### config.mk
export PLATFORM = asap7
export DESIGN_NAME = div_hilo_seq
export DESIGN_NICKNAME = d
export VERILOG_FILES = /design/src/rtl/div_hilo_seq.sv
export SDC_FILE = /design/constraint.sdc
export NUM_CORES = 1
export LEC_CHECK = 0
export BUFFER_PORTS_ARGS = -buffer_cell BUFx2_ASAP7_75t_R
export CORE_MARGIN = 1.2
export CORE_UTILIZATION = 51
export CORNER = TC
export DETAILED_ROUTE_END_ITERATION = 10
export PLACE_DENSITY_LB_ADDON = 0.05
export SLEW_MARGIN = 25
export SYNTH_ARGS = -nofsm -noshare
export SYNTH_HDL_FRONTEND = slang
export SYNTH_SLANG_ARGS = --single-unit
### constraint.sdc
# times in ps, capacitances in fF
create_clock -name clock -period 450 [get_ports clock]
set_input_delay 0 -clock clock [delete_from_list [all_inputs] [get_ports clock]]
set_output_delay 0 -clock clock [all_outputs]
set_load 3 [all_outputs]
### src/rtl/div_hilo_seq.sv
// HI/LO sequencer around an external combinational signed divider: latches operands,
// waits DIV_LATENCY cycles, captures Q->LO and R->HI. Optional trap: DIV_ZERO_TRAP_EN.
module div_hilo_seq #(
  parameter int DIV_LATENCY = 4,
  parameter int CNT_W       = 4
) (
  input  logic        clock,
  input  logic        clear,
  input  logic        start,
  input  logic [31:0] div_a,
  input  logic [31:0] div_m,
  output logic [31:0] op_a,
  output logic [31:0] op_m,
  input  logic [31:0] quo,
  input  logic [31:0] rem,
  input  logic        hi_wr_en,
  input  logic        lo_wr_en,
  input  logic [31:0] wr_data,
  output logic [31:0] hi,
  output logic [31:0] lo,
  output logic        busy,
  output logic        done,
  output logic        div0
);

  typedef enum logic {IDLE, SETTLE} state_t;

  localparam logic [CNT_W-1:0] CNT_LOAD = CNT_W'(DIV_LATENCY - 1);

  state_t           state;
  logic [CNT_W-1:0] cnt;

`ifdef DIV_ZERO_TRAP_EN
  logic div0_q;
  assign div0 = div0_q;
`else
  assign div0 = 1'b0;
`endif

  always_ff @(posedge clock or posedge clear) begin
    if (clear) begin
      state <= IDLE;
      cnt   <= '0;
      op_a  <= '0;
      op_m  <= '0;
      hi    <= '0;
      lo    <= '0;
      busy  <= 1'b0;
      done  <= 1'b0;
`ifdef DIV_ZERO_TRAP_EN
      div0_q <= 1'b0;
`endif
    end else begin
      done <= 1'b0;
`ifdef DIV_ZERO_TRAP_EN
      div0_q <= 1'b0;
`endif
      // NOTE: MTHI/MTLO are assigned first so the capture below, being the later
      // non-blocking assignment to the same register, takes priority on that edge.
      if (hi_wr_en) hi <= wr_data;
      if (lo_wr_en) lo <= wr_data;

      unique case (state)
        IDLE: begin
          if (start) begin
`ifdef DIV_ZERO_TRAP_EN
            if (div_m == '0) begin
              div0_q <= 1'b1;
            end else begin
              op_a  <= div_a;
              op_m  <= div_m;
              cnt   <= CNT_LOAD;
              busy  <= 1'b1;
              state <= SETTLE;
            end
`else
            op_a  <= div_a;
            op_m  <= div_m;
            cnt   <= CNT_LOAD;
            busy  <= 1'b1;
            state <= SETTLE;
`endif
          end
        end
        SETTLE: begin
          if (cnt != '0) begin
            cnt <= cnt - 1'b1;
          end else begin
            hi    <= rem;
            lo    <= quo;
            busy  <= 1'b0;
            done  <= 1'b1;
            state <= IDLE;
          end
        end
        default: state <= IDLE;
      endcase
    end
  end

endmodule

==> impl_metrics.csv, run 1 <==
group,metric,value,unit
power_and_ir_drop,pwr-share-comb,54.0,%
yosys,synth_area,98.0,um^2
worst_setup_path,worstSetupPathType,"register to register",
yosys,netlist_top_cells_area,"DFFASRHQNx1 52%, OA21x2 13%, AO221x1 9.4%",
placed_design,gp_congestion,0.549,
sta,maxSlewViolCount,0,
placed_design,pre_cts_ws,157,ps
floorplanning,die_w,16.3,um
hold_path,hp-class,"input pin to register",
clock_network,cts_tree,"done",
cells_and_area,post-route-util,90.8,%
clock_network,htreeDepth,4,
placed_design,dp_cells,1153,
placed_design,post_dp_cell_area,125,um^2
clock_network,clock_path_buffers,2,
routing,vias,10900,
cells_and_area,drive_gt1_share,62.4,%
cells_and_area,antenna_cells,0,
clock_network,cts-root-buf,"BUFx4",
worst_setup_path,cp_data_required_time,516,ps
routing,wl_m2,983,um
power_and_ir_drop,p_per_area,14300,nW/um^2
worst_setup_path,rr_endpoint,"lo[26]$_DFF_PP0_",
sta,worst_pin_slew,167,ps
cells_and_area,layout_common_cells,"823 x BUFx2, 136 x INVx1, 135 x DFFASRHQNx1, 135 x TIEHIx1, 129 x OA21x2",
yosys,ys.warnings.count,1,
worst_setup_path,cp-start-kind,"register",
routing,drc,0,
job,drv_cap,0,
power_and_ir_drop,power_switching,0.932,mW
worst_setup_path,arrival,414,ps
cells_and_area,final_nets,1767,
status,violations,"negative hold slack",
cells_and_area,nFillCells,586,
clock_network,clock_sinks,135,
status,status,"complete, but fails checks",
worst_setup_path,ff2ff_setup_slack,102,ps
sta,clock-skew-final,8.10,ps
routing,wl_per_cell,2.15,um
placed_design,dp_hpwl,1760,um
sta,fin_crit,348,ps
hold_path,holdPathStages,4,
sta,hold_violations,43,
routing,drt_first_pass_iters,5,
sta,setup-violations-final,0,
sta,rsz0062_at_grt,"false",
cells_and_area,ff_latch_area,51.2,um^2
worst_setup_path,end_kind,"register",
clock_network,post-cts-setup-buffers,0,
power_and_ir_drop,leakagePower,122,nW
yosys,ys_seq_area_share,52.2,%
floorplanning,core,186,um^2
yosys,synth_seq_cells,135,
power_and_ir_drop,p_int,1.48,mW
yosys,avgSynthCellArea,0.148,um^2
yosys,synth_cell_types,25,
power_and_ir_drop,pwr-share-clk,13.9,%
cells_and_area,multi_input_area,35.5,um^2
worst_setup_path,reg2reg_depth,6,
floorplanning,initial_core_util,52.7,%
global_routing,grt_pass1_wl,4210,um
yosys,synthCells,664,
floorplanning,pin_count,296,
global_routing,grt_overflow,0,
global_routing,grt_pass1_vias,8497,
yosys,yosys.area.top_type_share,52.2,%
routing,routed_via_density,6.37,
floorplanning,die-area,265,um^2
power_and_ir_drop,ir_drop,4.65,mV
worst_setup_path,crit_fanout,65,
sta,max_freq,2870,MHz
clock_network,clock_latency,86,ps
power_and_ir_drop,p_total,2.42,mW
cells_and_area,area_growth,72.2,%
routing,drt-initial-drc-count,406,
sta,fin_ws,102,ps
hold_path,min_from,"wr_data[30]",
power_and_ir_drop,switching_share,38.6,%
worst_setup_path,r2r_start,"cnt[0]$_DFFE_PP0P_",
global_routing,grt_max_degree,105,
clock_network,path_clk_slew,16,ps
sta,hold_ws,-26.0,ps
cells_and_area,final_common_cell,"BUFx2",
yosys,yosysTopAreaCell,"DFFASRHQNx1",
routing,wl_m3,1840,um
global_routing,grtUsageTotal,12.4,%
hold_path,hold-path-endpoint,"lo[30]$_DFF_PP0_",
routing,wirelength,3680,um
cells_and_area,fin_cells,1715,
routing,wl_m4,604,um
floorplanning,fp.dieH,16.3,um
sta,fin_crit_sh,77.3,%
floorplanning,rows,50,
sta,relSlewSlack,47.9,%
routing,ant_nets,0,
sta,fin_tns_setup,0,ps
cells_and_area,finish.instance_area,169,um^2
clock_network,cts-buffers-inserted,17,
placed_design,port_buffers,294,
power_and_ir_drop,pwr-share-seq,32.1,%
==> worst max-delay path: stages (launching register included) <==
cell	delay [ps]
DFFASRHQNx1	76
AND4x2	50
BUFx3	68
AO221x1	55
OA21x2	24
BUFx2	18
BUFx2	17
==> flip-flops by register name, indices dropped and copies added, names as in the netlist <==
name / flops
hi: 32
lo: 32
op_a: 32
op_m: 32
cnt: 4
busy: 1
done: 1
state: 1
==> repair_timing <==
action | CTS | global route
hold endpoints to repair | 225 | 244
resized for setup | 0 | 0
setup endpoints to repair | 0 | 0
hold buffers | 240 | 288
==> worst max path at each step <==
stage                            end          startpoint
floorplan           busy$_DFFE_PP0P_               clear
global placement    hi[17]$_DFF_PP0_  cnt[0]$_DFFE_PP0P_
detailed placement  hi[17]$_DFF_PP0_  cnt[0]$_DFFE_PP0P_
CTS                 lo[14]$_DFF_PP0_  cnt[0]$_DFFE_PP0P_
global route        hi[15]$_DFF_PP0_  cnt[0]$_DFFE_PP0P_
finish              lo[26]$_DFF_PP0_  cnt[0]$_DFFE_PP0P_
==> power groups by stage <==
| stage | Combinational (mW) | Clock [mW] | Sequential [mW] |
|---|---|---|---|
| finish | 1.31 | 0.336 | 0.775 |
| global route | 1.35 | 0.346 | 0.781 |
| CTS | 1.11 | 0.330 | 0.758 |
| floorplan | 0.759 | 0 | 0.748 |
| detailed placement | 0.974 | 0 | 0.763 |
| global placement | 0.966 | 0 | 0.763 |
==> layout make-up <==
type	instances	area share (%)
Clock buffer	18	2.04
Inverter	138	3.63
Timing Repair Buffer	836	37.0
Multi-Input combinational cell	338	21.1
Tap cell	100	1.73
Sequential cell	135	30.3
Tie cell	136	3.52
Clock inverter	14	0.743
==> synthesized netlist by cell type <==
master,instances
AND3x1,2
AND4x2,1
AO21x1,1
AO221x1,63
AO31x2,1
AOI21x1,1
BUFx12f,6
BUFx2,35
BUFx3,6
BUFx4f,3
BUFx6f,1
DFFASRHQNx1,135
INVx1,137
INVx4,1
NAND2x1,67
NAND2x2,1
NOR2x1,63
OA211x2,3
OA21x2,129
OAI21x1,2
OR2x2,2
OR3x1,1
OR4x1,1
TIEHIx1,1
TIELOx1,1
==> cell families (layout without fill, tap and decap cells) <==
group / after synthesis / after routing / share of synthesized area (%)
AOI/OAI and AO/OA: 200 / 200 / 23.8
buffers and inverters: 189 / 1006 / 11.5
and+or+nand+nor: 138 / 138 / 12.4
DFF: 135 / 135 / 52.2
other: 2 / 136 / 0.0892
==> per-layer routing <==
metal  track usage [%]  vias to the layer above  part of all wire (%)
M7                   0                        -                     0
M6                   0                        0                     0
M5                5.06                        0                   6.8
M4                5.69                      232                    16
M3                24.6                     1352                    50
M2                26.0                     5444                    27
M1                   -                     3889                     -
Note: power is estimated with default switching activity, not from simulation.
==> inputs of run 2 (changes only) <==
==> constraint.sdc (replaced) <==
# times in ps, capacitances in fF
create_clock -name clock -period 330 [get_ports clock]
set_input_delay 0 -clock clock [delete_from_list [all_inputs] [get_ports clock]]
set_output_delay 0 -clock clock [all_outputs]
set_load 3 [all_outputs]
==> run 2 against run 1 <==
Effect of this change: the run still ends with negative hold slack unresolved; final area fell by 0.55%; global-route usage fell by 0.40 points; die area did not move; critical path type unchanged; critical endpoint is now lo[3]$_DFF_PP0_; largest power group unchanged.
==> impl_metrics.csv, run 2 (synthesis gave the netlist of run 1 again) <==
group,metric,value,unit
clock_network,path_clk_slew,15,ps
job,drv_cap,0,
routing,ant_nets,0,
worst_setup_path,critPathSlowestCell,"DFFASRHQNx1",
sta,fin_crit_sh,95.9,%
sta,worst_pin_slew,227,ps
routing,drt-initial-drc-count,305,
hold_path,hp-class,"input pin to register",
hold_path,holdPathStages,4,
sta,fin_crit,316,ps
clock_network,clock_path_buffers,2,
routing,wl_per_cell,2.03,um
status,violations,"negative hold slack",
cells_and_area,ff_latch_area,51.2,um^2
clock_network,clock_latency,83,ps
sta,hold_ws,-21.0,ps
cells_and_area,final_common_cell,"BUFx2",
routing,drt_first_pass_iters,5,
routing,routed_via_density,6.26,
sta,fin_tns_setup,0,ps
sta,setup-violations-final,0,
sta,rsz0062_at_grt,"false",
routing,wl_m2,951,um
floorplanning,die-area,265,um^2
placed_design,dp_hpwl,1740,um
cells_and_area,drive_gt1_share,62.2,%
global_routing,grt_overflow,0,
global_routing,grtUsageTotal,12.0,%
power_and_ir_drop,pwr-share-comb,54.0,%
clock_network,cts-buffers-inserted,17,
routing,wl_m4,522,um
worst_setup_path,reg2reg_depth,7,
floorplanning,core,186,um^2
worst_setup_path,end_kind,"register",
worst_setup_path,crit_cells,7,
cells_and_area,final_nets,1762,
power_and_ir_drop,switching_share,38.0,%
clock_network,cts_tree,"done",
floorplanning,initial_core_util,52.7,%
sta,maxSlewViolCount,0,
power_and_ir_drop,ir_drop,6.43,mV
global_routing,grt_pass1_vias,8280,
cells_and_area,multi_input_area,35.5,um^2
routing,drc,0,
power_and_ir_drop,power_switching,1.25,mW
placed_design,gp_congestion,0.578,
floorplanning,fp.dieH,16.3,um
power_and_ir_drop,p_total,3.30,mW
cells_and_area,antenna_cells,0,
placed_design,port_buffers,294,
cells_and_area,layout_common_cells,"819 x BUFx2, 136 x INVx1, 135 x DFFASRHQNx1, 135 x TIEHIx1, 129 x OA21x2",
global_routing,grt_pass1_wl,4080,um
worst_setup_path,cp-start-kind,"register",
clock_network,post_cts_resize_count,0,
worst_setup_path,path_cells,"AND4x2 -> BUFx6f -> AO221x1 -> BUFx2 -> OA21x2 -> BUFx2 -> BUFx2",
clock_network,clock_sinks,135,
cells_and_area,nFillCells,586,
power_and_ir_drop,leakagePower,121,nW
worst_setup_path,worstSetupPathType,"register to register",
worst_setup_path,cp_data_required_time,394,ps
sta,relSlewSlack,29.1,%
floorplanning,die_w,16.3,um
floorplanning,pin_count,296,
power_and_ir_drop,p_per_area,19600,nW/um^2
routing,top_layer_used,"M5",
floorplanning,rows,50,
sta,max_freq,3160,MHz
sta,clock-skew-final,4.70,ps
power_and_ir_drop,pwr-share-clk,14.1,%
clock_network,cts-root-buf,"BUFx4",
routing,wirelength,3480,um
worst_setup_path,worst_path_largest_cell_delay,75,ps
worst_setup_path,arrival,380,ps
clock_network,htreeDepth,4,
routing,vias,10700,
worst_setup_path,critPathTopFamily,"buffers and inverters",
cells_and_area,area_growth,71.3,%
worst_setup_path,crit_fanout,65,
routing,wl_m3,1810,um
status,status,"complete, but fails checks",
power_and_ir_drop,pwr-share-seq,31.9,%
global_routing,grt_max_degree,105,
power_and_ir_drop,p_int,2.04,mW
worst_setup_path,cpMostUsedCell,"BUFx2",
worst_setup_path,cp_num_buf_inv,4,
sta,hold_violations,53,
run 2: final timing paths:
kind | startpoint | to | slack (ps)
max | cnt[0]$_DFFE_PP0P_ | lo[3]$_DFF_PP0_ | 14
min | wr_data[29] | lo[29]$_DFF_PP0_ | -21
max reg2reg | cnt[0]$_DFFE_PP0P_ | lo[3]$_DFF_PP0_ | 14
min reg2reg | busy$_DFFE_PP0P_ | busy$_DFFE_PP0P_ | 60
max in group asynchronous | clear | lo[4]$_DFF_PP0_ | 245
min in group asynchronous | clear | cnt[1]$_DFFE_PP0P_ | 3
run 2: area by class of cell:
class	instances	share of cell area [%]
clock buffer	19	2.17
clock inverter	13	0.712
inverter	138	3.65
multi-input combinational	338	21.2
sequential	135	30.5
tap	100	1.74
tie	136	3.54
timing repair buffer	831	36.5
run 2: tightest hold or removal path, stage by stage:
cell and delay [ps]:
BUFx2 17, AO221x1 26, OA21x2 16, BUFx2 17
run 2: through the flow:
| step | util (%) | instance area, um^2 | setup slack (ps) | cells |
|---|---|---|---|---|
| global placement | 67.2 | 125 | 75.7 | 1154 |
| finish | 90.3 | 168 | 13.5 | 1710 |
| floorplan | - | 104 | 98.5 | 798 |
| detailed placement | 67.2 | 125 | 73.2 | 1154 |
| CTS | 79.1 | 147 | 53.1 | 1424 |
| global route | 90.3 | 168 | 13.2 | 1710 |
run 2: power groups by stage:
| stage | combinational, mW | sequential [mW] | clock, mW |
|---|---|---|---|
| floorplan | 1.03 | 1.02 | 0 |
| global placement | 1.33 | 1.04 | 0 |
| detailed placement | 1.34 | 1.04 | 0 |
| CTS | 1.52 | 1.03 | 0.463 |
| global route | 1.85 | 1.06 | 0.480 |
| finish | 1.78 | 1.05 | 0.466 |
run 2: routing by layer:
layer  up-vias  track usage (%)
M6           0                0
M5           0             4.84
M4         209             5.72
M2        5445             25.6
M1        3879                -
M7           -                0
M3        1166             23.3
run 2: repair_timing:
item | in CTS | in global routing
hold endpoints to repair | 163 | 131
setup buffers | 0 | 0
hold buffers | 238 | 286
endpoints found under the setup margin | 0 | 0
==> inputs of run 3 (changes only) <==
--- a/config.mk
+++ b/config.mk
@@ -7,7 +7,7 @@
 export LEC_CHECK = 0
 export BUFFER_PORTS_ARGS = -buffer_cell BUFx2_ASAP7_75t_R
 export CORE_MARGIN = 1.2
-export CORE_UTILIZATION = 51
+export CORE_UTILIZATION = 46
 export CORNER = TC
 export DETAILED_ROUTE_END_ITERATION = 10
 export PLACE_DENSITY_LB_ADDON = 0.05
==> constraint.sdc (replaced) <==
# times in ps, capacitances in fF
create_clock -name clock -period 270 [get_ports clock]
set_input_delay 0 -clock clock [delete_from_list [all_inputs] [get_ports clock]]
set_output_delay 0 -clock clock [all_outputs]
set_load 3 [all_outputs]
==> run 3 against run 2 <==
Effect of this change: the flow finishes with violations (negative hold slack, negative setup slack); wire length fell by 7.8%; clock power rose by 24%; first-iteration DRC count rose by 5.2%; combinational power rose by 16%; maximum frequency rose by 16%; final cell count rose by 1.4%.
==> impl_metrics.csv, run 3 (synthesis gave the netlist of run 1 again) <==
group,metric,value,unit
global_routing,grtUsageTotal,11.5,%
power_and_ir_drop,ir_drop,7.61,mV
cells_and_area,final_nets,1780,
sta,relSlewSlack,63.5,%
sta,hold_ws,-25.7,ps
power_and_ir_drop,leakagePower,124,nW
global_routing,grt_overflow,0,
floorplanning,pin_count,296,
placed_design,dp_hpwl,1840,um
cells_and_area,antenna_cells,0,
status,status,"complete, but fails checks",
sta,setup-violations-final,13,
worst_setup_path,arrival,338,ps
routing,wl_m4,450,um
sta,fin_crit,272,ps
global_routing,grt_pass1_wl,4220,um
placed_design,gp_congestion,0.550,
routing,ant_nets,0,
routing,wl_m3,1600,um
routing,vias,10300,
clock_network,cts-root-buf,"BUFx4",
clock_network,clock_sinks,135,
hold_path,min_from,"quo[6]",
routing,wl_per_cell,1.85,um
worst_setup_path,cp-start-kind,"register",
floorplanning,core,208,um^2
clock_network,clock_latency,83,ps
job,drv_cap,0,
worst_setup_path,cp_data_required_time,336,ps
clock_network,path_clk_slew,16,ps
clock_network,clock_path_buffers,2,
worst_setup_path,crit_fanout,75,
worst_setup_path,ff2ff_setup_slack,-2,ps
hold_path,holdPathStages,4,
power_and_ir_drop,p_per_area,23000,nW/um^2
global_routing,grt_max_degree,76,
floorplanning,die_w,17.0,um
hold_path,hold-path-endpoint,"lo[6]$_DFF_PP0_",
routing,drt_first_pass_iters,5,
floorplanning,initial_core_util,47.2,%
placed_design,pre_cts_ws,26.2,ps
worst_setup_path,reg2reg_depth,6,
clock_network,cts_tree,"done",
status,violations,"negative hold slack, negative setup slack",
sta,max_freq,3680,MHz
routing,wl_m2,963,um
sta,maxSlewViolCount,0,
sta,fin_ws,-1.88,ps
worst_setup_path,worstSetupPathType,"register to register",
routing,wirelength,3210,um
sta,fin_crit_sh,101,%
routing,routed_via_density,5.95,
cells_and_area,drive_gt1_share,62.7,%
worst_setup_path,r2r_start,"state$_DFF_PP0_",
worst_setup_path,end_kind,"register",
floorplanning,rows,53,
global_routing,grt_pass1_vias,8618,
floorplanning,die-area,289,um^2
cells_and_area,final_common_cell,"BUFx2",
sta,hold_violations,54,
routing,drc,0,
cells_and_area,layout_common_cells,"827 x BUFx2, 136 x INVx1, 135 x DFFASRHQNx1, 135 x TIEHIx1, 129 x OA21x2",
sta,worst_pin_slew,117,ps
clock_network,cts-buffers-inserted,17,
worst_setup_path,rr_endpoint,"op_a[11]$_DFFE_PP0P_",
clock_network,htreeDepth,4,
routing,drt-initial-drc-count,321,
cells_and_area,area_growth,73.6,%
placed_design,port_buffers,294,
floorplanning,fp.dieH,17.0,um
sta,clock-skew-final,4.40,ps
hold_path,hp-class,"input pin to register",
==> run 3: cell types whose count changed in the layout (fill, tap and decap cells not counted), moves of 2 or more <==
cell and change:
BUFx10 -3, BUFx12f +2, BUFx2 +8, BUFx3 +6
BUFx6f +2, BUFx8 +2, INVx3 -2, INVx4 +3
==> run 3: area by class of cell <==
class	instances	area, um^2
tie	136	5.95
multi-input combinational	338	35.5
inverter	138	6.12
fill	920	37.7
tap	106	3.09
sequential	135	51.2
clock buffer	19	3.72
timing repair buffer	849	63.4
clock inverter	13	1.20
==> run 3: how the worst max path moves through the flow <==
stage	startpoint	end	slack, ps	cells after the start
final	state$_DFF_PP0_	op_a[11]$_DFFE_PP0P_	-2	6
after global routing	state$_DFF_PP0_	op_a[20]$_DFFE_PP0P_	-1	5
after CTS	state$_DFF_PP0_	op_a[16]$_DFFE_PP0P_	8	5
after detailed placement	state$_DFF_PP0_	cnt[3]$_DFFE_PP0P_	26	4
after global placement	state$_DFF_PP0_	cnt[3]$_DFFE_PP0P_	27	4
after floorplan	cnt[0]$_DFFE_PP0P_	lo[28]$_DFF_PP0_	39	5
==> run 3: power by group <==
part / internal, mW / switching (mW)
logic: 1.10 / 0.976
registers: 1.04 / 0.225
clock network: 0.308 / 0.269
total: 2.44 / 1.47
==> run 3: stage by stage <==
stage          total power [mW]  cell area (um^2)  utilization (%)  TNS [ps]  instances
4_1_cts                    3.73               149             71.4         0       1442
3_3_place_gp               2.92               126             60.6         0       1167
6_report                   3.91               170             81.9     -11.4       1734
2_1_floorplan              2.51               104                -         0        798
5_1_grt                    4.04               170             81.9     -5.02       1734
3_5_place_dp               2.93               126             60.6         0       1167
==> run 3: repair_timing <==
item	4_1_cts	5_1_grt
resized for setup	0	0
hold endpoints to repair	191	226
setup buffers	0	0
hold buffers	243	290
==> run 3: layer usage <==
metal / GRT usage [%] / vias to the layer above / share of wire [%]
M2: 23.8 / 5318 / 30
M1: - / 3915 / -
M7: 0 / - / 0
M6: 0 / 0 / 0
M5: 4.65 / 0 / 5.9
M4: 5.43 / 187 / 14
M3: 22.6 / 890 / 50
==> run 3: worst max-delay path: stages (launching register included) <==
cell and delay (ps):
DFFASRHQNx1 69, BUFx3 31, NAND2x1 22, BUFx24 37, NAND2x1 27, OA21x2 26
BUFx2 19
